This design was run with modified .lib files in place of the original ASAP7 PDK's. Gate delays, capacitances and power were changed (see the excerpt below), so these are not the results of the original ASAP7. The PDK's .lef, .gds and wire RC files are unchanged.

===== src/rtl/host_mem_ctrl_if.sv =====
// Host-side pin and cache-port bundle for host_mem_ctrl.
// master = external host/cache side, slave = controller.
interface host_mem_ctrl_if #(
  parameter int unsigned ADDR_W = 4,
  parameter int unsigned DATA_W = 8
);
  logic              csi_n;
  logic              csd_n;
  logic              mosi;
  logic              run;
  logic              proc_done;
  logic [DATA_W-1:0] mem_rdata;
  logic              miso;
  logic              mem_sel;
  logic [ADDR_W-1:0] mem_addr;
  logic [DATA_W-1:0] mem_wdata;
  logic              mem_wen;
  logic              host_grant;
  logic              proc_start;
  logic              frame_err;
  logic              busy;

  modport master (
    output csi_n, csd_n, mosi, run, proc_done, mem_rdata,
    input  miso, mem_sel, mem_addr, mem_wdata, mem_wen,
    input  host_grant, proc_start, frame_err, busy
  );

  modport slave (
    input  csi_n, csd_n, mosi, run, proc_done, mem_rdata,
    output miso, mem_sel, mem_addr, mem_wdata, mem_wen,
    output host_grant, proc_start, frame_err, busy
  );
endinterface


===== src/rtl/host_mem_ctrl.sv =====
// Serial-frame host memory controller: decodes write/read frames into one
// cache word access and arbitrates cache ownership with the processor core.
module host_mem_ctrl #(
  parameter int unsigned ADDR_W = 4,
  parameter int unsigned DATA_W = 8
) (
  input logic            clk,
  input logic            rst,
  host_mem_ctrl_if.slave bus
);

  localparam int unsigned CNT_W = 4;

  typedef enum logic [2:0] {
    S_IDLE, S_ADDR, S_WDATA, S_COMMIT, S_LATCH, S_RDATA, S_WAIT_CS, S_RUN
  } state_e;

  state_e            state_q, state_d;
  logic [CNT_W-1:0]  cnt_q, cnt_d, cnt_inc;
  logic              cmd_q, cmd_d;
  logic              sel_q, sel_d;
  logic [ADDR_W-1:0] addr_q, addr_d;
  logic [DATA_W-1:0] sh_q, sh_d;
  logic              miso_q, miso_d;
  logic              err_q, err_d;
  logic              wen_q, wen_d;
  logic              start_q, start_d;
  logic              grant_q, grant_d;
  logic              busy_q, busy_d;
  logic              act_n, oth_n, abort, both_hi;

  // Select of the frame in progress versus the other one
  assign act_n   = sel_q ? bus.csd_n : bus.csi_n;
  assign oth_n   = sel_q ? bus.csi_n : bus.csd_n;
  assign abort   = act_n | ~oth_n;
  assign both_hi = bus.csi_n & bus.csd_n;
  assign cnt_inc = (cnt_q == '1) ? cnt_q : cnt_q + CNT_W'(1);

  always_ff @(posedge clk) begin
    if (rst) begin
      state_q <= S_IDLE;
      cnt_q   <= '0;
      cmd_q   <= 1'b0;
      sel_q   <= 1'b0;
      addr_q  <= '0;
      sh_q    <= '0;
      miso_q  <= 1'b0;
      err_q   <= 1'b0;
      wen_q   <= 1'b0;
      start_q <= 1'b0;
      grant_q <= 1'b1;
      busy_q  <= 1'b0;
    end else begin
      state_q <= state_d;
      cnt_q   <= cnt_d;
      cmd_q   <= cmd_d;
      sel_q   <= sel_d;
      addr_q  <= addr_d;
      sh_q    <= sh_d;
      miso_q  <= miso_d;
      err_q   <= err_d;
      wen_q   <= wen_d;
      start_q <= start_d;
      grant_q <= grant_d;
      busy_q  <= busy_d;
    end
  end

  always_comb begin
    state_d = state_q;
    cnt_d   = cnt_q;
    cmd_d   = cmd_q;
    sel_d   = sel_q;
    addr_d  = addr_q;
    sh_d    = sh_q;
    miso_d  = 1'b0;
    err_d   = err_q;

    unique case (state_q)
      S_IDLE: begin
        if (bus.csi_n ^ bus.csd_n) begin
          state_d = S_ADDR;
          cmd_d   = bus.mosi;
          sel_d   = ~bus.csd_n;
          err_d   = 1'b0;
          cnt_d   = '0;
        end else if (!bus.csi_n && !bus.csd_n) begin
          err_d   = 1'b1;
          state_d = S_WAIT_CS;
        end else if (bus.run) begin
          state_d = S_RUN;
        end
      end
      S_ADDR: begin
        if (abort) begin
          err_d   = 1'b1;
          state_d = both_hi ? S_IDLE : S_WAIT_CS;
        end else begin
          addr_d = {addr_q[ADDR_W-2:0], bus.mosi};
          cnt_d  = cnt_inc;
          if (cnt_q == CNT_W'(ADDR_W - 1)) begin
            cnt_d   = '0;
            state_d = cmd_q ? S_LATCH : S_WDATA;
          end
        end
      end
      S_WDATA: begin
        if (abort) begin
          err_d   = 1'b1;
          state_d = both_hi ? S_IDLE : S_WAIT_CS;
        end else begin
          sh_d  = {sh_q[DATA_W-2:0], bus.mosi};
          cnt_d = cnt_inc;
          if (cnt_q == CNT_W'(DATA_W - 1)) begin
            cnt_d   = '0;
            state_d = S_COMMIT;
          end
        end
      end
      S_COMMIT: state_d = both_hi ? S_IDLE : S_WAIT_CS;
      S_LATCH: begin
        if (abort) begin
          err_d   = 1'b1;
          state_d = both_hi ? S_IDLE : S_WAIT_CS;
        end else begin
          // MSB goes straight to miso so d7 appears on the first RDATA cycle
          sh_d    = {bus.mem_rdata[DATA_W-2:0], 1'b0};
          miso_d  = bus.mem_rdata[DATA_W-1];
          cnt_d   = '0;
          state_d = S_RDATA;
        end
      end
      S_RDATA: begin
        if (abort) begin
          err_d   = 1'b1;
          state_d = both_hi ? S_IDLE : S_WAIT_CS;
        end else if (cnt_q == CNT_W'(DATA_W - 1)) begin
          state_d = both_hi ? S_IDLE : S_WAIT_CS;
        end else begin
          miso_d = sh_q[DATA_W-1];
          sh_d   = {sh_q[DATA_W-2:0], 1'b0};
          cnt_d  = cnt_inc;
        end
      end
      S_WAIT_CS: if (both_hi) state_d = S_IDLE;
      S_RUN: begin
        if (bus.proc_done && !bus.run) state_d = both_hi ? S_IDLE : S_WAIT_CS;
      end
      default: state_d = S_IDLE;
    endcase
  end

  // Status outputs registered from the next state so they align with it
  always_comb begin
    wen_d   = (state_d == S_COMMIT);
    start_d = (state_q == S_IDLE) && (state_d == S_RUN);
    grant_d = (state_d != S_RUN);
    busy_d  = (state_d != S_IDLE);
  end

  assign bus.miso       = miso_q;
  assign bus.mem_sel    = sel_q;
  assign bus.mem_addr   = addr_q;
  assign bus.mem_wdata  = sh_q;
  assign bus.mem_wen    = wen_q;
  assign bus.host_grant = grant_q;
  assign bus.proc_start = start_q;
  assign bus.frame_err  = err_q;
  assign bus.busy       = busy_q;

endmodule


===== src/flat_wrapper.sv =====
// flat-port wrapper written by rule: the top's interface ports become plain ports
module host_mem_ctrl_flat 
#(
  parameter int unsigned ADDR_W = 4,
  parameter int unsigned DATA_W = 8
)
  (clk, rst, bus_csi_n, bus_csd_n, bus_mosi, bus_run, bus_proc_done, bus_mem_rdata, bus_miso, bus_mem_sel, bus_mem_addr, bus_mem_wdata, bus_mem_wen, bus_host_grant, bus_proc_start, bus_frame_err, bus_busy);
  host_mem_ctrl_if #(.ADDR_W(ADDR_W), .DATA_W(DATA_W)) bus_i ();
  input logic clk;
  input logic rst;
  input wire logic [$bits(bus_i.csi_n)-1:0] bus_csi_n;
  input wire logic [$bits(bus_i.csd_n)-1:0] bus_csd_n;
  input wire logic [$bits(bus_i.mosi)-1:0] bus_mosi;
  input wire logic [$bits(bus_i.run)-1:0] bus_run;
  input wire logic [$bits(bus_i.proc_done)-1:0] bus_proc_done;
  input wire logic [$bits(bus_i.mem_rdata)-1:0] bus_mem_rdata;
  output wire logic [$bits(bus_i.miso)-1:0] bus_miso;
  output wire logic [$bits(bus_i.mem_sel)-1:0] bus_mem_sel;
  output wire logic [$bits(bus_i.mem_addr)-1:0] bus_mem_addr;
  output wire logic [$bits(bus_i.mem_wdata)-1:0] bus_mem_wdata;
  output wire logic [$bits(bus_i.mem_wen)-1:0] bus_mem_wen;
  output wire logic [$bits(bus_i.host_grant)-1:0] bus_host_grant;
  output wire logic [$bits(bus_i.proc_start)-1:0] bus_proc_start;
  output wire logic [$bits(bus_i.frame_err)-1:0] bus_frame_err;
  output wire logic [$bits(bus_i.busy)-1:0] bus_busy;
  assign bus_i.csi_n = bus_csi_n;
  assign bus_i.csd_n = bus_csd_n;
  assign bus_i.mosi = bus_mosi;
  assign bus_i.run = bus_run;
  assign bus_i.proc_done = bus_proc_done;
  assign bus_i.mem_rdata = bus_mem_rdata;
  assign bus_miso = bus_i.miso;
  assign bus_mem_sel = bus_i.mem_sel;
  assign bus_mem_addr = bus_i.mem_addr;
  assign bus_mem_wdata = bus_i.mem_wdata;
  assign bus_mem_wen = bus_i.mem_wen;
  assign bus_host_grant = bus_i.host_grant;
  assign bus_proc_start = bus_i.proc_start;
  assign bus_frame_err = bus_i.frame_err;
  assign bus_busy = bus_i.busy;
  host_mem_ctrl #(.ADDR_W(ADDR_W), .DATA_W(DATA_W)) u_core (.clk(clk), .rst(rst), .bus(bus_i));
endmodule

===== config.mk =====
export PLATFORM = asap7
export DESIGN_NAME = host_mem_ctrl_flat
export DESIGN_NICKNAME = d
export VERILOG_FILES = /design/src/rtl/host_mem_ctrl_if.sv /design/src/rtl/host_mem_ctrl.sv /design/src/flat_wrapper.sv
export SDC_FILE = /design/constraint.sdc
export NUM_CORES = 1
export LEC_CHECK = 0
export ABC_CLOCK_PERIOD_IN_PS = 570
export CORE_MARGIN = 1.2
export CORE_UTILIZATION = 43
export CORNER = WC
export CTS_BUF_LIST = BUFx4_ASAP7_75t_R BUFx8_ASAP7_75t_R
export CTS_CLUSTER_SIZE = 20
export DETAILED_ROUTE_END_ITERATION = 8
export DONT_BUFFER_PORTS = 1
export HOLD_SLACK_MARGIN = 2.0
export PLACE_DENSITY = 0.61
export SLEW_MARGIN = 20
export SYNTH_ARGS = -nofsm -noshare
export SYNTH_HDL_FRONTEND = slang
export SYNTH_SLANG_ARGS = --single-unit
export WC_NLDM_LIB_FILES = /design/modified/asap7sc7p5t_AO_RVT_SS_nldm_211120.lib /design/modified/asap7sc7p5t_INVBUF_RVT_SS_nldm_220122.lib /design/modified/asap7sc7p5t_OA_RVT_SS_nldm_211120.lib /design/modified/asap7sc7p5t_SIMPLE_RVT_SS_nldm_211120.lib /design/modified/asap7sc7p5t_SEQ_RVT_SS_nldm_220123.lib

===== constraint.sdc =====
# times in ps, capacitances in fF
create_clock -name clk -period 570 [get_ports clk]
set_input_delay 0 -clock clk [delete_from_list [all_inputs] [get_ports clk]]
set_output_delay 0 -clock clk [all_outputs]
set_load 2 [all_outputs]

===== asap7_excerpts/config.mk =====
# Excerpt of asap7/config.mk
# The design's config.mk overrides what is set with ?=.
export DONT_USE_CELLS          = *x1p*_ASAP7* *xp*_ASAP7*
export DONT_USE_CELLS          += SDF* ICG*
export IO_PLACER_H             ?= M4
export IO_PLACER_V             ?= M5
export PLACE_DENSITY ?= 0.60
export MIN_ROUTING_LAYER       ?= M2
export MIN_CLK_ROUTING_LAYER   ?= M4
export MAX_ROUTING_LAYER       ?= M7

===== asap7_excerpts/tech.lef =====
# Excerpt of asap7/lef/asap7_tech_1x_201209.lef
LAYER M2
  TYPE ROUTING ;
  DIRECTION HORIZONTAL ;
  WIDTH 0.018 ;
  PITCH 0.045 0.036 ;
END M2
LAYER M3
  TYPE ROUTING ;
  DIRECTION VERTICAL ;
  PITCH 0.036 ;
  WIDTH 0.018 ;
END M3
LAYER M4
  TYPE ROUTING ;
  DIRECTION HORIZONTAL ;
  PITCH 0.048 ;
  WIDTH 0.024 ;
END M4
LAYER M5
  TYPE ROUTING ;
  DIRECTION VERTICAL ;
  PITCH 0.048 ;
  WIDTH 0.024 ;
END M5
LAYER M6
  TYPE ROUTING ;
  DIRECTION HORIZONTAL ;
  PITCH 0.064 ;
  WIDTH 0.032 ;
END M6
LAYER M7
  TYPE ROUTING ;
  DIRECTION VERTICAL ;
  PITCH 0.064 ;
  WIDTH 0.032 ;
  TYPE ROUTING ;
  DIRECTION VERTICAL ;
END M7
# Excerpt of asap7/lef/asap7sc7p5t_28_R_1x_220121a.lef
SITE asap7sc7p5t
  CLASS CORE ;
  SIZE 0.054 BY 0.270 ;
END asap7sc7p5t

===== asap7_excerpts/setRC.tcl =====
# Excerpt of asap7/setRC.tcl
# Resistance in kohm and capacitance in fF, per um of wire. Final timing uses extracted values instead.
set_layer_rc -layer M2 -resistance 4.62311E-02 -capacitance 1.84542E-01
set_layer_rc -layer M3 -resistance 3.63251E-02 -capacitance 1.53955E-01
set_layer_rc -layer M4 -resistance 2.03083E-02 -capacitance 1.89434E-01
set_layer_rc -layer M5 -resistance 1.93005E-02 -capacitance 1.71593E-01
set_layer_rc -layer M6 -resistance 1.18619E-02 -capacitance 1.76146E-01
set_layer_rc -layer M7 -resistance 1.25311E-02 -capacitance 1.47030E-01
set_wire_rc -signal -resistance 3.23151E-02 -capacitance 1.73323E-01
set_wire_rc -clock -resistance 5.13971E-02 -capacitance 1.44549E-01

===== asap7_excerpts/modified/cells.lib =====
/* modified .lib (not the original values) */
/* Excerpt of the modified library that the flow read. It holds, for a selection of cell families,
   the type with the most instances after synthesis of the first run. Some cells of the worst setup
   path after synthesis of the first run are included. Some of that path's arcs have their delay
   table, with only the index points near the path's slews and loads. Where several tables fit an
   arc's edges, the slowest sets its delay; tables that set no delay on this path are left out. The
   other tables are samples, cut to their first index points. Units and nominal conditions, the same
   in each file, are given once. Everything else is left out. */
/* /design/modified/asap7sc7p5t_AO_RVT_SS_nldm_211120.lib (modified) */
library (asap7sc7p5t_AO_RVT_SS_nldm_211120) {
  delay_model : table_lookup;
  capacitive_load_unit (1,ff);
  leakage_power_unit : "1pW";
  time_unit : "1ps";
  voltage_unit : "1V";
  nom_voltage : 0.63;
  lu_table_template (delay_template_7x7_x1) {
    variable_1 : input_net_transition;
    variable_2 : total_output_net_capacitance;
  }
  power_lut_template (power_template_7x7_x1) {
    variable_1 : input_transition_time;
    variable_2 : total_output_net_capacitance;
  }
  cell (AO21x1_ASAP7_75t_R) {
    area : 0.08748;
    leakage_power () {
      value : 2185.93;
    }
    pin (Y) {
      direction : output;
      function : "(A1 * A2) + (B)";
      internal_power () {
        related_pin : "B";
        when : "(!A1 * !A2)";
        rise_power (power_template_7x7_x1) {
          index_1 ("5, 10");
          index_2 ("0.72, 1.44");
          values ( \
            "0.0487148, 0.0503128", \
            "0.0473037, 0.0489636" \
          );
        }
      }
    }
    pin (A1) {
      direction : input;
      capacitance : 0.478491;
    }
    pin (A2) {
      direction : input;
      capacitance : 0.491274;
    }
    pin (B) {
      direction : input;
      capacitance : 0.492101;
    }
  }
  cell (AO22x1_ASAP7_75t_R) {
    area : 0.13122;
    pin (Y) {
      direction : output;
      function : "(A1 * A2) + (B1 * B2)";
      timing () {
        related_pin : "B1";
        timing_sense : positive_unate;
        timing_type : combinational;
        when : "(!A1 * A2 * B2)";
        cell_fall (delay_template_7x7_x1) {
          index_1 ("10, 20, 40, 80");
          index_2 ("0.72, 1.44");
          values ( \
            "44.3968, 50.2081", \
            "47.6773, 53.5112", \
            "55.032, 60.8959", \
            "67.3621, 73.3718" \
          );
        }
      }
    }
    pin (A1) {
      direction : input;
      capacitance : 0.323096;
    }
    pin (A2) {
      direction : input;
      capacitance : 0.354031;
    }
    pin (B1) {
      direction : input;
      capacitance : 0.343923;
    }
    pin (B2) {
      direction : input;
      capacitance : 0.367704;
    }
  }
  cell (AO32x1_ASAP7_75t_R) {
    area : 0.11664;
    pin (Y) {
      direction : output;
      function : "(A1 * A2 * A3) + (B1 * B2)";
      timing () {
        related_pin : "A3";
        timing_sense : positive_unate;
        timing_type : combinational;
        when : "(A1 * A2 * B1 * !B2)";
        cell_fall (delay_template_7x7_x1) {
          index_1 ("5, 10, 20");
          index_2 ("0.72, 1.44, 2.88");
          values ( \
            "51.168, 57.2705, 67.271", \
            "52.838, 58.9386, 68.978", \
            "55.7515, 61.8366, 71.937" \
          );
        }
      }
    }
    pin (A1) {
      direction : input;
      capacitance : 0.43429;
    }
    pin (A2) {
      direction : input;
      capacitance : 0.356054;
    }
    pin (A3) {
      direction : input;
      capacitance : 0.400973;
    }
    pin (B1) {
      direction : input;
      capacitance : 0.386315;
    }
    pin (B2) {
      direction : input;
      capacitance : 0.346977;
    }
  }
}
/* /design/modified/asap7sc7p5t_INVBUF_RVT_SS_nldm_220122.lib (modified) */
library (asap7sc7p5t_INVBUF_RVT_SS_nldm_211120) {
  lu_table_template (delay_template_7x7_x1) {
    variable_1 : input_net_transition;
    variable_2 : total_output_net_capacitance;
  }
  cell (BUFx2_ASAP7_75t_R) {
    area : 0.0729;
    leakage_power () {
      value : 2017.91;
    }
    pin (Y) {
      direction : output;
      function : "A";
    }
    pin (A) {
      direction : input;
      capacitance : 0.44572;
    }
  }
  cell (BUFx6f_ASAP7_75t_R) {
    area : 0.1458;
    pin (Y) {
      direction : output;
      function : "A";
      timing () {
        related_pin : "A";
        timing_sense : positive_unate;
        timing_type : combinational;
        cell_fall (delay_template_7x7_x1) {
          index_1 ("20, 40, 80");
          index_2 ("5.76, 11.52");
          values ( \
            "40.5626, 47.676", \
            "49.2612, 56.3374", \
            "62.3502, 69.8486" \
          );
        }
      }
    }
    pin (A) {
      direction : input;
      capacitance : 0.984931;
    }
  }
  cell (INVx1_ASAP7_75t_R) {
    area : 0.04374;
    leakage_power () {
      value : 1364.81;
    }
    pin (Y) {
      direction : output;
      function : "!A";
      timing () {
        related_pin : "A";
        timing_sense : negative_unate;
        timing_type : combinational;
        cell_rise (delay_template_7x7_x1) {
          index_1 ("5, 10");
          index_2 ("0.72, 1.44, 2.88");
          values ( \
            "8.94243, 13.161, 21.4908", \
            "10.535, 14.7826, 23.122" \
          );
        }
      }
    }
    pin (A) {
      direction : input;
      capacitance : 0.480376;
    }
  }
}
/* /design/modified/asap7sc7p5t_OA_RVT_SS_nldm_211120.lib (modified) */
library (asap7sc7p5t_OA_RVT_SS_nldm_211120) {
  lu_table_template (delay_template_7x7_x1) {
    variable_1 : input_net_transition;
    variable_2 : total_output_net_capacitance;
  }
  cell (OA211x2_ASAP7_75t_R) {
    area : 0.11664;
    leakage_power () {
      value : 3703.79;
    }
    pin (Y) {
      direction : output;
      function : "(A1 * B * C) + (A2 * B * C)";
      timing () {
        related_pin : "A1";
        timing_sense : positive_unate;
        timing_type : combinational;
        cell_rise (delay_template_7x7_x1) {
          index_1 ("5, 10, 20");
          index_2 ("1.44, 2.88");
          values ( \
            "38.5906, 45.2456", \
            "40.0058, 46.6445", \
            "43.0264, 49.6844" \
          );
        }
      }
    }
    pin (A1) {
      direction : input;
      capacitance : 0.49777;
    }
    pin (A2) {
      direction : input;
      capacitance : 0.529543;
    }
    pin (B) {
      direction : input;
      capacitance : 0.401436;
    }
    pin (C) {
      direction : input;
      capacitance : 0.412672;
    }
  }
}
/* /design/modified/asap7sc7p5t_SIMPLE_RVT_SS_nldm_211120.lib (modified) */
library (asap7sc7p5t_SIMPLE_RVT_SS_nldm_211120) {
  lu_table_template (delay_template_7x7_x1) {
    variable_1 : input_net_transition;
    variable_2 : total_output_net_capacitance;
  }
  power_lut_template (power_template_7x7_x1) {
    variable_1 : input_transition_time;
    variable_2 : total_output_net_capacitance;
  }
  cell (AND3x1_ASAP7_75t_R) {
    area : 0.08748;
    leakage_power () {
      value : 2397.4;
    }
    pin (Y) {
      direction : output;
      function : "(A * B * C)";
    }
    pin (A) {
      direction : input;
      capacitance : 0.587075;
    }
    pin (B) {
      direction : input;
      capacitance : 0.546912;
    }
    pin (C) {
      direction : input;
      capacitance : 0.546067;
    }
  }
  cell (AND3x2_ASAP7_75t_R) {
    area : 0.10206;
    pin (Y) {
      direction : output;
      function : "(A * B * C)";
      timing () {
        related_pin : "C";
        timing_sense : positive_unate;
        timing_type : combinational;
        cell_fall (delay_template_7x7_x1) {
          index_1 ("10, 20, 40");
          index_2 ("1.44, 2.88, 5.76");
          values ( \
            "38.5477, 44.7356, 55.4067", \
            "43.7082, 49.8957, 60.5722", \
            "53.3607, 59.5364, 70.2156" \
          );
        }
      }
    }
    pin (A) {
      direction : input;
      capacitance : 0.586433;
    }
    pin (B) {
      direction : input;
      capacitance : 0.545146;
    }
    pin (C) {
      direction : input;
      capacitance : 0.580178;
    }
  }
  cell (MAJx2_ASAP7_75t_R) {
    area : 0.13122;
    leakage_power () {
      value : 3336.41;
    }
    pin (Y) {
      direction : output;
      function : "(A * B) + (A * C) + (B * C)";
      timing () {
        related_pin : "A";
        timing_sense : positive_unate;
        timing_type : combinational;
        cell_rise (delay_template_7x7_x1) {
          index_1 ("5, 10");
          index_2 ("1.44, 2.88, 5.76");
          values ( \
            "27.5877, 32.7116, 41.5846", \
            "28.9148, 34.0244, 42.9082" \
          );
        }
      }
    }
    pin (A) {
      direction : input;
      capacitance : 0.422469;
    }
    pin (B) {
      direction : input;
      capacitance : 0.795135;
    }
    pin (C) {
      direction : input;
      capacitance : 0.670792;
    }
  }
  cell (NAND2x1_ASAP7_75t_R) {
    area : 0.08748;
    leakage_power () {
      value : 1438.06;
    }
    pin (Y) {
      direction : output;
      function : "(!A) + (!B)";
      timing () {
        related_pin : "A";
        timing_sense : negative_unate;
        timing_type : combinational;
        cell_rise (delay_template_7x7_x1) {
          index_1 ("5, 10");
          index_2 ("0.72, 1.44, 2.88");
          values ( \
            "12.077, 15.9064, 23.4039", \
            "13.4035, 17.2658, 24.7945" \
          );
        }
      }
      internal_power () {
        related_pin : "B";
        rise_power (power_template_7x7_x1) {
          index_1 ("5, 10, 20");
          index_2 ("0.72, 1.44, 2.88");
          values ( \
            "0.0898037, 0.0926127, 0.094656", \
            "0.0861155, 0.0896326, 0.0920686", \
            "0.0832515, 0.0851486, 0.0887" \
          );
        }
      }
    }
    pin (A) {
      direction : input;
      capacitance : 0.897152;
    }
    pin (B) {
      direction : input;
      capacitance : 0.896711;
    }
  }
  cell (NOR2x1_ASAP7_75t_R) {
    area : 0.08748;
    leakage_power () {
      value : 1636.56;
    }
    pin (Y) {
      direction : output;
      function : "(!A * !B)";
    }
    pin (A) {
      direction : input;
      capacitance : 0.968411;
    }
    pin (B) {
      direction : input;
      capacitance : 0.984324;
    }
  }
  cell (NOR2x2_ASAP7_75t_R) {
    area : 0.1458;
    pin (Y) {
      direction : output;
      function : "(!A * !B)";
      timing () {
        related_pin : "A";
        timing_sense : negative_unate;
        timing_type : combinational;
        cell_fall (delay_template_7x7_x1) {
          index_1 ("10, 20, 40");
          index_2 ("1.44, 2.88");
          values ( \
            "20.446, 25.9827", \
            "26.0091, 31.5391", \
            "35.2255, 42.3255" \
          );
        }
      }
    }
    pin (A) {
      direction : input;
      capacitance : 1.86443;
    }
    pin (B) {
      direction : input;
      capacitance : 1.98504;
    }
  }
  cell (OR4x2_ASAP7_75t_R) {
    area : 0.11664;
    leakage_power () {
      value : 1988.63;
    }
    pin (Y) {
      direction : output;
      function : "(A) + (B) + (C) + (D)";
    }
    pin (A) {
      direction : input;
      capacitance : 0.486116;
    }
    pin (B) {
      direction : input;
      capacitance : 0.446836;
    }
    pin (C) {
      direction : input;
      capacitance : 0.444748;
    }
    pin (D) {
      direction : input;
      capacitance : 0.460491;
    }
  }
  cell (OR5x1_ASAP7_75t_R) {
    area : 0.11664;
    pin (Y) {
      direction : output;
      function : "(A) + (B) + (C) + (D) + (E)";
      timing () {
        related_pin : "E";
        timing_sense : positive_unate;
        timing_type : combinational;
        cell_fall (delay_template_7x7_x1) {
          index_1 ("20, 40, 80");
          index_2 ("0.72, 1.44");
          values ( \
            "79.6105, 87.2583", \
            "82.9404, 90.5842", \
            "88.5305, 96.1454" \
          );
        }
      }
    }
    pin (A) {
      direction : input;
      capacitance : 0.425091;
    }
    pin (B) {
      direction : input;
      capacitance : 0.38257;
    }
    pin (C) {
      direction : input;
      capacitance : 0.381211;
    }
    pin (D) {
      direction : input;
      capacitance : 0.382337;
    }
    pin (E) {
      direction : input;
      capacitance : 0.41507;
    }
  }
  cell (XNOR2x2_ASAP7_75t_R) {
    area : 0.16038;
    leakage_power () {
      value : 6625.52;
    }
    pin (Y) {
      direction : output;
      function : "(A * B) + (!A * !B)";
      timing () {
        related_pin : "A";
        timing_sense : positive_unate;
        timing_type : combinational;
        when : "B";
        cell_rise (delay_template_7x7_x1) {
          index_1 ("5, 10, 20");
          index_2 ("1.44, 2.88, 5.76");
          values ( \
            "37.7043, 44.6626, 56.6854", \
            "39.2691, 46.2299, 58.2538", \
            "42.3531, 49.3011, 61.3288" \
          );
        }
      }
    }
    pin (A) {
      direction : input;
      capacitance : 1.01045;
    }
    pin (B) {
      direction : input;
      capacitance : 0.961846;
    }
  }
}
/* /design/modified/asap7sc7p5t_SEQ_RVT_SS_nldm_220123.lib (modified) */
library (asap7sc7p5t_SEQ_RVT_SS_nldm_220123) {
  lu_table_template (delay_template_7x7) {
    variable_1 : input_net_transition;
    variable_2 : total_output_net_capacitance;
  }
  power_lut_template (passive_power_template_7x1) {
    variable_1 : input_transition_time;
  }
  cell (DFFHQNx1_ASAP7_75t_R) {
    area : 0.2916;
    leakage_power () {
      value : 2990.83;
    }
    pin (QN) {
      direction : output;
      function : "IQN";
      timing () {
        related_pin : "CLK";
        timing_sense : non_unate;
        timing_type : rising_edge;
        cell_rise (delay_template_7x7) {
          index_1 ("5, 10");
          index_2 ("1.44, 2.88, 5.76");
          values ( \
            "107.914, 125.556, 155.323", \
            "110.454, 128.105, 157.866" \
          );
        }
      }
    }
    pin (CLK) {
      direction : input;
      capacitance : 0.482369;
      internal_power () {
        when : "(!D * !QN)";
        fall_power (passive_power_template_7x1) {
          index_1 ("5, 10, 20");
          values ( \
            "0.419711, 0.417755, 0.413945" \
          );
        }
      }
    }
    pin (D) {
      direction : input;
      capacitance : 0.566704;
    }
    ff (IQN,IQNN) {
      clocked_on : "CLK";
      next_state : "!D";
    }
  }
}

The following results are with the modified .lib, not the original.
[The excerpt's cells in the synthesized netlist of the first run]
Cells by type
  INVx1: number 30, area of all instances 1.312 µm²
  DFFHQNx1: number 27, area of all instances 7.873 µm²
  AO21x1: number 22, area of all instances 1.925 µm²
  NAND2x1: number 21, area of all instances 1.837 µm²
  OA211x2: number 14, area of all instances 1.633 µm²
  NOR2x1: number 11, area of all instances 0.962 µm²
  AND3x1: number 8, area of all instances 0.700 µm²
  BUFx2: number 6, area of all instances 0.437 µm²
  BUFx6f: number 3, area of all instances 0.437 µm²
  OR4x2: number 3, area of all instances 0.350 µm²
  OR5x1: number 2, area of all instances 0.233 µm²
  XNOR2x2: number 1, area of all instances 0.160 µm²
  NOR2x2: number 1, area of all instances 0.146 µm²
  AO22x1: number 1, area of all instances 0.131 µm²
  MAJx2: number 1, area of all instances 0.131 µm²
  AO32x1: number 1, area of all instances 0.117 µm²
  AND3x2: number 1, area of all instances 0.102 µm²
  types not in the excerpt (19): number 54, area of all instances 6.313 µm²
  total: number 207, area of all instances 24.801 µm²

[Slew, load and delay along the worst setup path after synthesis of the first run]
OpenSTA, ideal clock, no wires.
Launch
  path kind: register -> register
  clock arrival at the launching flip-flop: 0.0 ps
Arcs
  DFFHQNx1: pins CLK->QN, edges rise->rise, slew at the input 0.0 ps, fanout 1, load 1.91 fF, cell delay 111.2 ps
  BUFx12f: pins A->Y, edges rise->rise, slew at the input 64.3 ps, fanout 7, load 5.40 fF, cell delay 48.2 ps
  NOR2x2: pins A->Y, edges rise->fall, slew at the input 19.7 ps, fanout 3, load 1.97 fF, cell delay 27.9 ps
  AND3x2: pins C->Y, edges fall->fall, slew at the input 28.6 ps, fanout 5, load 3.29 fF, cell delay 55.5 ps
  AO22x1: pins B1->Y, edges fall->fall, slew at the input 34.0 ps, fanout 1, load 0.40 fF, cell delay 50.2 ps
  AO32x1: pins A3->Y, edges fall->fall, slew at the input 16.9 ps, fanout 1, load 0.98 fF, cell delay 57.1 ps
  BUFx6f: pins A->Y, edges fall->fall, slew at the input 24.4 ps, fanout 8, load 5.95 fF, cell delay 42.7 ps
  OR5x1: pins E->Y, edges fall->fall, slew at the input 22.0 ps, fanout 1, load 0.82 fF, cell delay 81.0 ps
  AOI21x1: pins A2->Y, edges fall->rise, slew at the input 30.3 ps, fanout 1, load 0.57 fF, cell delay 22.7 ps
End of the path
  data arrival time: 496.6 ps
  required time: 528.0 ps
  path slack: 31.4 ps

The following results are with the modified .lib, not the original.
==> flow_metrics.env, run 1 <==
export IMPL_cp_data_required_time_ps=642
export IMPL_syn_cell_area_um2=24.8
export IMPL_worstSetupStartpointType="register"
export IMPL_numCtsBuffers=3
export IMPL_rr_worst_depth=6
export IMPL_synthSimpleGateAreaFrac_pct=24.5
export IMPL_syn_area_per_cell_um2=0.120
export IMPL_placed_cells=261
export IMPL_area_delta_synth_final_pct=18.6
export IMPL_synth_compound_area_share_pct=29.4
export IMPL_syn_nets=222
export IMPL_dp_hpwl_um=359
export IMPL_power_uw=159
export IMPL_timing_final_ws_setup_ps=18.1
export IMPL_yosysUniqueCellTypes=36
export IMPL_ys_warn_count=1
export IMPL_drt_wl_total_um=511
export IMPL_grt_overflow=0
export IMPL_cts_tree="done"
export IMPL_end_kind="register"
export IMPL_syn_inst=207
export IMPL_insertion_delay_ps=101
export IMPL_cts_root_buffer="BUFx4"
export IMPL_cts_sinks=27
export IMPL_core_um2=54.7
export IMPL_cts_resized=0
export IMPL_num_antenna_cells=0
export IMPL_ys_seq_area_share_pct=31.7
export IMPL_fin_setup_tns_ps=0
export IMPL_rows=27
export IMPL_drc=0
export IMPL_synthAdderAreaFrac_pct=0.529
export IMPL_ys_ff_latch=27
export IMPL_layout_min_cycle_time_ps=552
export IMPL_crit_fanout=8
export IMPL_die_h_um=9.99
export IMPL_critPathArrivalTime_ps=624
export IMPL_max_vdd_ir_drop_uv=1230
export IMPL_crit_type="reg2reg"
export IMPL_ioPinCount=34
export IMPL_hp_class="in2reg"
export IMPL_worst_pin_slew_ps=191
export IMPL_startpoint="u_core.cnt_q[0]"
export IMPL_ant_nets=0
export IMPL_slew_headroom_pct=40.2
export IMPL_routedWlPerCell_um=1.66
export IMPL_skew_ps=7.14
export IMPL_route_vias_total=1996
export IMPL_slew_viol_final=0
export IMPL_fin_cells=308
export IMPL_drive_gt1_share_pct=42.1
export IMPL_hold_violations=0
export IMPL_status="finished, final reports clean"
export IMPL_start_util_pct=45.3
export IMPL_post_place_ws_ps=26.6
export IMPL_post_route_period_util_pct=96.8
export IMPL_grt_max_degree=20
export IMPL_nNetsFinal=270
export IMPL_synth_top_area_share_pct=31.7
export IMPL_grt_setup_unrepaired="no"
export IMPL_regToRegSetupSlack_ps=18
export IMPL_firstDrtPassIters=3
export IMPL_dieWidth_um=9.99
export IMPL_crit_end="u_core.cnt_q[1]"
export IMPL_setup_viol=0
export IMPL_drt_iter0_markers=55
export IMPL_drv_cap=0
export IMPL_portBuffers=0
export IMPL_grt_pass1_wl_um=809
export IMPL_synthTopCellsByArea="DFFHQNx1 32%, AO21x1 7.8%, NAND2x1 7.4%"
export IMPL_p_leak_uw=0.484
export IMPL_fp_dieArea_um2=99.9
export IMPL_clockBufferDepth=2
export IMPL_powerDensity_nw_per_um2=5400
export IMPL_place_gp_congestion=0.537
export IMPL_cts_htree_levels=1
export IMPL_synth_comb_area_leader="compound AO/OA/AOI/OAI gates"
export IMPL_vias_per_cell=6.48
export IMPL_worst_hold_slack_ps=2.99
export IMPL_r2r_end="u_core.cnt_q[1]"
export IMPL_timing_rr_start="u_core.cnt_q[0]"
export IMPL_synth_top_area_cell="DFFHQNx1"
export IMPL_synth_xor_area_share_pct=1.29
export IMPL_gr_usage_all_layers_pct=6.12
export IMPL_max_freq_ghz=1.81
export IMPL_clk_pin_slew_ps=58
export IMPL_grt_pass1_vias=1817
## final cells by class
class / count / area (µm²)
tap: 54 / 1.57
clock inverter: 1 / 0.0437
multi-input combinational: 134 / 13.8
clock buffer: 3 / 0.306
fill: 294 / 25.3
inverter: 32 / 1.43
timing repair buffer: 57 / 4.39
sequential: 27 / 7.87
## cell usage after synthesis
master,n
AO21x1,22
MAJx2,1
BUFx6f,3
OAI22x1,2
INVx1,30
AND5x1,1
OA221x2,1
NOR2x1,11
BUFx3,2
OR5x1,2
NOR3x1,1
AND3x2,1
NOR2x2,1
NAND2x1,21
AO211x2,1
BUFx12f,2
AND3x1,8
OAI21x1,8
BUFx2,6
OR4x1,1
DFFHQNx1,27
OR2x2,2
AO32x1,1
XNOR2x2,1
INVx2,2
OR3x1,3
XOR2x2,1
BUFx4f,1
OA211x2,14
AO221x1,2
AND2x2,7
AO22x1,1
OA21x2,9
OR3x2,3
OR4x2,3
AOI21x1,5
## cells by family after synthesis
kind of cell,after synthesis
AO/OA/AOI/OAI,66
AND/OR/NAND/NOR,65
buffers and inverters,46
flip-flops,27
XOR/XNOR,2
adder cells (fa/ha/maj),1
## worst min path at each step
stage,cells after the start,slack (ps),from,end
global placement,1,-9,rst,u_core.state_q[0]
CTS,4,4,bus_mem_rdata[0],u_core.bus.mem_wdata[1]
floorplan,1,27,bus_mosi,u_core.cmd_q
detailed placement,1,-9,rst,u_core.state_q[0]
global route,4,2,bus_mem_rdata[1],u_core.bus.mem_wdata[2]
finish,4,3,bus_mem_rdata[0],u_core.bus.mem_wdata[1]
## metrics by stage
stage,cell area (µm²),util [%]
2_1_floorplan,24.8,-
3_3_place_gp,25.9,47.3
3_5_place_dp,25.9,47.3
4_1_cts,29.0,52.9
5_1_grt,29.4,53.8
6_report,29.4,53.8
## layout by cell type, fill, tap and decap left out
cell and n:
AOI21x1 5, OAI22x1 2, AO211x2 1, XOR2x2 1
AO21x1 22, OAI21x1 8, OA211x2 14, AO221x1 2
NOR2x2 1, NAND2x1 21, AND5x1 1, OR5x1 2
INVx1 31, XNOR2x2 1, OR4x1 1, NOR3x1 1
OR3x1 3, MAJx2 1, OR3x2 3, AND3x1 8
BUFx3 16, OR2x2 2, AND2x2 7, AND3x2 1
OA21x2 9, AO22x1 1, OR4x2 3, AO32x1 1
INVx2 2, NOR2x1 11, BUFx2 41, DFFHQNx1 27
OA221x2 1, BUFx4 3
## metal layers
metal	routed length, µm	global-route usage [%]	up-vias
M1	-	-	794
M2	207	14.1	1084
M3	250	12.1	95
M4	32	1.47	23
M5	21	1.78	0
M6	0	0	0
M7	0	0	-
## state kept, by name (all words and copies together), names as in the netlist
name / flops
u_core.bus.proc_start: 1
u_core.bus.busy: 1
u_core.bus.frame_err: 1
u_core.cnt_q: 4
u_core.state_q: 3
u_core.bus.mem_sel: 1
u_core.bus.mem_addr: 4
u_core.bus.mem_wen: 1
u_core.cmd_q: 1
u_core.bus.host_grant: 1
u_core.bus.miso: 1
u_core.bus.mem_wdata: 8
## where the power goes
group | switching [µW] | leakage (µW) | total (µW) | internal, µW
registers | 6.88 | 0.0683 | 60.2 | 53.3
logic | 46.5 | 0.410 | 80.6 | 33.7
clock network | 13.8 | 0.00598 | 18.2 | 4.37
## repair_timing
| item | 4_1_cts | 5_1_grt |
|---|---|---|
| setup endpoints to repair | 0 | 1 |
| hold buffers | 37 | 4 |
| hold endpoints to repair | 24 | 4 |
| setup buffers | 0 | 2 |
## critical path, cell delays in order (launching register included)
cell and delay [ps]:
DFFHQNx1 148, NOR2x2 46, AND3x2 87, AO22x1 46
AO32x1 90, AO21x1 52, AND3x1 52
(Power assumes the default switching activity.)
==> run 2, diff against run 1 <==
--- a/config.mk
+++ b/config.mk
@@ -15,6 +15,7 @@
 export DONT_BUFFER_PORTS = 1
 export HOLD_SLACK_MARGIN = 2.0
 export PLACE_DENSITY = 0.61
+export REMOVE_ABC_BUFFERS = 1
 export SLEW_MARGIN = 20
 export SYNTH_ARGS = -nofsm -noshare
 export SYNTH_HDL_FRONTEND = slang
The following results are with the modified .lib, not the original.
==> run 2 against run 1 <==
Total power decreased by 0.36%. Setup slack improved by 1.3 ps. Sequential share of layout area hardly changed. Count of clock-buffer cells in the layout unchanged. Design area down 0.15%. Clock skew decreased by 1.1 ps. Combinational power is essentially flat.
==> flow_metrics.env, run 2 (synthesis gave the netlist of run 1 again) <==
export IMPL_path_buf_inv=0
export IMPL_grt_max_degree=20
export IMPL_hp_class="in2reg"
export IMPL_crit_type="reg2reg"
export IMPL_end_kind="register"
export IMPL_core_um2=54.7
export IMPL_firstDrtPassIters=3
export IMPL_crit_chain="NOR2x2, AND3x2, AO22x1, AO32x1, OR5x1, AOI21x1"
export IMPL_grt_setup_unrepaired="no"
export IMPL_rr_worst_depth=6
export IMPL_slew_headroom_pct=41.6
export IMPL_largest_reg_flops=8
export IMPL_worst_hold_slack_ps=3.08
export IMPL_timing_final_ws_setup_ps=19.4
export IMPL_dp_hpwl_um=348
export IMPL_p_switching_uw=66.0
export IMPL_cp_data_required_time_ps=647
export IMPL_skew_ps=6.03
export IMPL_drive_gt1_share_pct=42.1
export IMPL_grt_pass1_wl_um=784
export IMPL_dieWidth_um=9.99
export IMPL_post_place_ws_ps=23.3
export IMPL_status="finished, final reports clean"
export IMPL_wl_m4_um=48
export IMPL_final_common_cell="BUFx2"
export IMPL_layout_common_cells="37 x BUFx2, 31 x INVx1, 27 x DFFHQNx1, 22 x AO21x1, 21 x NAND2x1"
export IMPL_placed_cells=260
export IMPL_route_vias_total=1930
export IMPL_cts_htree_levels=1
export IMPL_r2r_end="u_core.cnt_q[3]"
export IMPL_setup_viol=0
export IMPL_drc=0
export IMPL_wl_m3_um=228
export IMPL_layout_min_cycle_time_ps=551
export IMPL_p_leak_uw=0.485
export IMPL_internal_power_uw=91.9
export IMPL_min_to="u_core.bus.proc_start"
export IMPL_regToRegSetupSlack_ps=19
export IMPL_p_sw_share_pct=41.7
export IMPL_num_antenna_cells=0
export IMPL_routedWlPerCell_um=1.57
export IMPL_slew_viol_final=0
export IMPL_crit_fanout=8
export IMPL_cts_root_buffer="BUFx4"
export IMPL_clockBufferDepth=2
export IMPL_clk_pin_slew_ps=55
export IMPL_cts_tree="done"
export IMPL_hold_violations=0
export IMPL_numCtsBuffers=3
export IMPL_drt_wl_total_um=480
export IMPL_critPathArrivalTime_ps=627
export IMPL_fin_cells=306
export IMPL_hp_start="bus_run"
export IMPL_max_vdd_ir_drop_uv=1390
export IMPL_fp_dieArea_um2=99.9
export IMPL_rows=27
export IMPL_max_freq_ghz=1.82
export IMPL_drt_iter0_markers=58
export IMPL_pwr_share_comb_pct=51.1
export IMPL_cp_top_family="simple AND/OR/NAND/NOR gates"
export IMPL_fin_setup_tns_ps=0
export IMPL_ant_nets=0
export IMPL_powerDensity_nw_per_um2=5390
export IMPL_worstSetupStartpointType="register"
export IMPL_insertion_delay_ps=100
export IMPL_whs_path_depth=5
export IMPL_m2_length_um=186
export IMPL_start_util_pct=45.3
export IMPL_ioPinCount=34
export IMPL_cpPeakStageDelay_ps=143
export IMPL_post_route_period_util_pct=96.6
export IMPL_portBuffers=0
export IMPL_power_frac_seq_pct=37.8
export IMPL_nFillCells=290
export IMPL_area_delta_synth_final_pct=18.5
export IMPL_place_gp_congestion=0.525
export IMPL_drv_cap=0
export IMPL_critPathSlowestCell="DFFHQNx1"
export IMPL_cts_sinks=27
export IMPL_worst_pin_slew_ps=187
export IMPL_vias_per_cell=6.31
export IMPL_die_h_um=9.99
export IMPL_pwr_share_clk_pct=11.1
export IMPL_timing_rr_start="u_core.cnt_q[1]"
export IMPL_grt_pass1_vias=1814
export IMPL_gr_usage_all_layers_pct=5.92
export IMPL_grt_overflow=0
export IMPL_nNetsFinal=268
-- run 2: cell types whose count changed in the layout (fill, tap and decap cells not counted) --
cell | previous run | this run
BUFx2 | 41 | 37
AND3x1 | 8 | 7
AND3x2 | 1 | 2
BUFx3 | 16 | 17
BUFx6f | 0 | 1
-- run 2: power groups by stage --
stage	Clock, µW	Combinational (µW)	Sequential, µW
after floorplan	0	57.5	64.8
after detailed placement	0	71.4	61.8
after global routing	19.5	86.0	60.5
final	17.6	80.9	59.9
after CTS	18.5	77.7	60.1
after global placement	0	71.0	61.8
-- run 2: worst max-delay path by stage --
stage / slack (ps) / startpoint / cells after the start / to
2_1_floorplan: -26 / u_core.state_q[1] / 7 / u_core.bus.busy
4_1_cts: 10 / u_core.state_q[1] / 8 / u_core.bus.miso
6_report: 19 / u_core.cnt_q[1] / 6 / u_core.cnt_q[3]
3_5_place_dp: 23 / u_core.cnt_q[1] / 6 / u_core.cnt_q[3]
5_1_grt: 2 / u_core.state_q[1] / 9 / u_core.bus.mem_sel
3_3_place_gp: 37 / u_core.cnt_q[1] / 6 / u_core.cnt_q[3]
-- run 2: area by class of cell --
cell class                      instances  area (µm²)  share of cell area [%]
Clock buffer                            3       0.306                    1.04
Clock inverter                          1      0.0437                   0.149
Inverter                               32        1.43                    4.86
Multi-Input combinational cell        134        13.8                    47.0
Sequential cell                        27        7.87                    26.8
Tap cell                               54        1.57                    5.36
Timing Repair Buffer                   55        4.33                    14.7
-- run 2: what timing repair did --
item / CTS / global route
endpoints found under the setup margin: 0 / 3
resized for setup: 0 / 2
hold endpoints to repair: 27 / 1
hold buffers: 36 / 1
setup buffers: 0 / 5
-- run 2: metrics by stage --
step	instance area, µm²	power (µW)	utilization, %
2_1_floorplan	23.1	122	-
3_3_place_gp	25.8	133	47.2
3_5_place_dp	25.8	133	47.2
4_1_cts	28.8	156	52.6
5_1_grt	29.4	166	53.7
6_report	29.4	158	53.7
-- run 2: tightest hold or removal path: stages --
cell and delay [ps]:
BUFx2 29, AND3x1 32, BUFx2 36, OAI21x1 23
NOR3x1 23
-- run 2: metal layers --
metal | up-vias | global-route usage, % | share of wire, %
M4 | 21 | 2.00 | 10
M1 | 790 | - | -
M2 | 1001 | 13.0 | 39
M7 | - | 0 | 0
M6 | 0 | 0 | 0
M3 | 118 | 12.0 | 48
M5 | 0 | 1.57 | 3.3
==> run 3, diff against run 2 <==
--- a/config.mk
+++ b/config.mk
@@ -5,7 +5,7 @@
 export SDC_FILE = /design/constraint.sdc
 export NUM_CORES = 1
 export LEC_CHECK = 0
-export ABC_CLOCK_PERIOD_IN_PS = 570
+export ABC_CLOCK_PERIOD_IN_PS = 680
 export CORE_MARGIN = 1.2
 export CORE_UTILIZATION = 43
 export CORNER = WC
==> constraint.sdc (replaced) <==
# times in ps, capacitances in fF
create_clock -name clk -period 680 [get_ports clk]
set_input_delay 0 -clock clk [delete_from_list [all_inputs] [get_ports clk]]
set_output_delay 0 -clock clk [all_outputs]
set_load 2 [all_outputs]
The following results are with the modified .lib, not the original.
==> run 3 against run 2 <==
First-iteration DRC count rose by 16%. Flip-flop and latch count stayed put. Highest routed layer unchanged. Clock skew increased by 2.4 ps. Via count down 0.83%. Design area down 2.9%. Sequential share of layout area rose by 0.79 points. Core utilization is 1.5 points lower. Die area did not move. Cell count decreased by 2.9%. Setup slack gained 72 ps. Sequential power is 16% lower. Register-to-register slack improved by 72 ps.
==> flow_metrics.env, run 3 (synthesis gave the netlist of run 1 again) <==
export IMPL_cp_data_required_time_ps=796
export IMPL_route_vias_total=1914
export IMPL_place_gp_congestion=0.527
export IMPL_gr_usage_all_layers_pct=6.03
export IMPL_rows=27
export IMPL_largest_reg_flops=8
export IMPL_pwr_share_comb_pct=49.5
export IMPL_fin_setup_tns_ps=0
export IMPL_status="finished, final reports clean"
export IMPL_clockBufferDepth=2
export IMPL_power_uw=131
export IMPL_nNetsFinal=259
export IMPL_grt_setup_unrepaired="no"
export IMPL_worst_pin_slew_ps=189
export IMPL_start_util_pct=45.3
export IMPL_max_vdd_ir_drop_uv=1130
export IMPL_p_sw_share_pct=42.3
export IMPL_drive_gt1_share_pct=39.9
export IMPL_dp_hpwl_um=352
export IMPL_core_um2=54.7
export IMPL_drc=0
export IMPL_area_delta_synth_final_pct=15.0
export IMPL_crit_type="reg2reg"
export IMPL_post_route_period_util_pct=86.6
export IMPL_die_h_um=9.99
export IMPL_end_kind="register"
export IMPL_portBuffers=0
export IMPL_drt_iter0_markers=67
export IMPL_cts_htree_levels=1
export IMPL_grt_overflow=0
export IMPL_critPathArrivalTime_ps=704
export IMPL_worst_hold_slack_ps=4.41
export IMPL_crit_fanout=15
export IMPL_grt_max_degree=20
export IMPL_layout_common_cells="38 x BUFx2, 30 x INVx1, 27 x DFFHQNx1, 22 x AO21x1, 21 x NAND2x1"
export IMPL_routedWlPerCell_um=1.64
export IMPL_fp_dieArea_um2=99.9
export IMPL_skew_ps=8.48
export IMPL_internal_power_uw=75.2
export IMPL_num_antenna_cells=0
export IMPL_powerDensity_nw_per_um2=4600
export IMPL_grt_pass1_vias=1817
export IMPL_firstDrtPassIters=3
export IMPL_insertion_delay_ps=103
export IMPL_cts_tree="done"
export IMPL_setup_viol=0
export IMPL_cts_setup_buffers=0
export IMPL_hp_class="in2reg"
export IMPL_p_switching_uw=55.6
export IMPL_hold_violations=0
export IMPL_dieWidth_um=9.99
export IMPL_drt_wl_total_um=486
export IMPL_drv_cap=0
export IMPL_slew_headroom_pct=40.8
export IMPL_vias_per_cell=6.44
export IMPL_clk_pin_slew_ps=60
export IMPL_worstSetupStartpointType="register"
export IMPL_slew_viol_final=0
export IMPL_layout_min_cycle_time_ps=589
export IMPL_cts_sinks=27
export IMPL_ioPinCount=34
export IMPL_power_frac_seq_pct=38.5
export IMPL_p_leak_uw=0.466
export IMPL_numCtsBuffers=3
export IMPL_max_freq_ghz=1.70
export IMPL_cts_root_buffer="BUFx4"
export IMPL_grt_pass1_wl_um=802
export IMPL_ant_nets=0
export IMPL_pwr_share_clk_pct=12.0
export IMPL_final_common_cell="BUFx2"
[run 3: critical path, stage by stage, from the launching register on]
cell and delay, ps:
DFFHQNx1 178, BUFx3 80, AND3x1 59, BUFx3 69, NOR2x1 41, AO21x1 45
BUFx2 37, OA211x2 48, BUFx2 40
[run 3: worst paths after layout]
path	start	to	slack (ps)	cells after the start
min reg2reg	u_core.cnt_q[3]	u_core.cnt_q[3]	128	1
max	u_core.state_q[1]	u_core.bus.mem_wdata[7]	91	8
max reg2reg	u_core.state_q[1]	u_core.bus.mem_wdata[7]	91	8
min	bus_mem_rdata[3]	u_core.bus.mem_wdata[4]	4	4
[run 3: power by group through the flow]
| stage | combinational, µW | clock [µW] | sequential, µW |
|---|---|---|---|
| after detailed placement | 59.2 | 0 | 52.0 |
| after global routing | 68.6 | 17.1 | 51.1 |
| after CTS | 64.5 | 16.3 | 50.5 |
| after floorplan | 48.2 | 0 | 54.3 |
| after global placement | 58.8 | 0 | 51.9 |
| final | 64.9 | 15.8 | 50.5 |
[run 3: layer usage]
metal  up-vias  global-route usage [%]  share of wire [%]  wire, µm
M2        1007                    13.1                 38       184
M7           -                       0                  0         0
M4          21                    2.04                 10        51
M5           0                    1.57                3.7        18
M3         114                    12.3                 48       231
M1         772                       -                  -         -
M6           0                       0                  0         0
[run 3: timing repair]
| item | CTS | global route |
|---|---|---|
| gates resized for setup | 0 | 0 |
| hold buffers | 37 | 1 |
| hold endpoints to repair | 27 | 1 |
[run 3: cell type report]
class / count / area [µm²]
fill: 277 / 26.2
clock inverter: 1 / 0.0729
timing repair buffer: 46 / 3.47
tap: 54 / 1.57
inverter: 32 / 1.43
sequential: 27 / 7.87
multi-input combinational: 134 / 13.8
clock buffer: 3 / 0.306
[run 3: through the flow]
step / cells / utilization, % / area (µm²) / setup slack, ps
finish: 297 / 52.1 / 28.5 / 91.4
CTS: 296 / 52.0 / 28.5 / 96.6
global placement: 255 / 46.4 / 25.4 / 124
detailed placement: 255 / 46.4 / 25.4 / 119
floorplan: 193 / - / 23.1 / 84.5
global route: 297 / 52.1 / 28.5 / 75.8
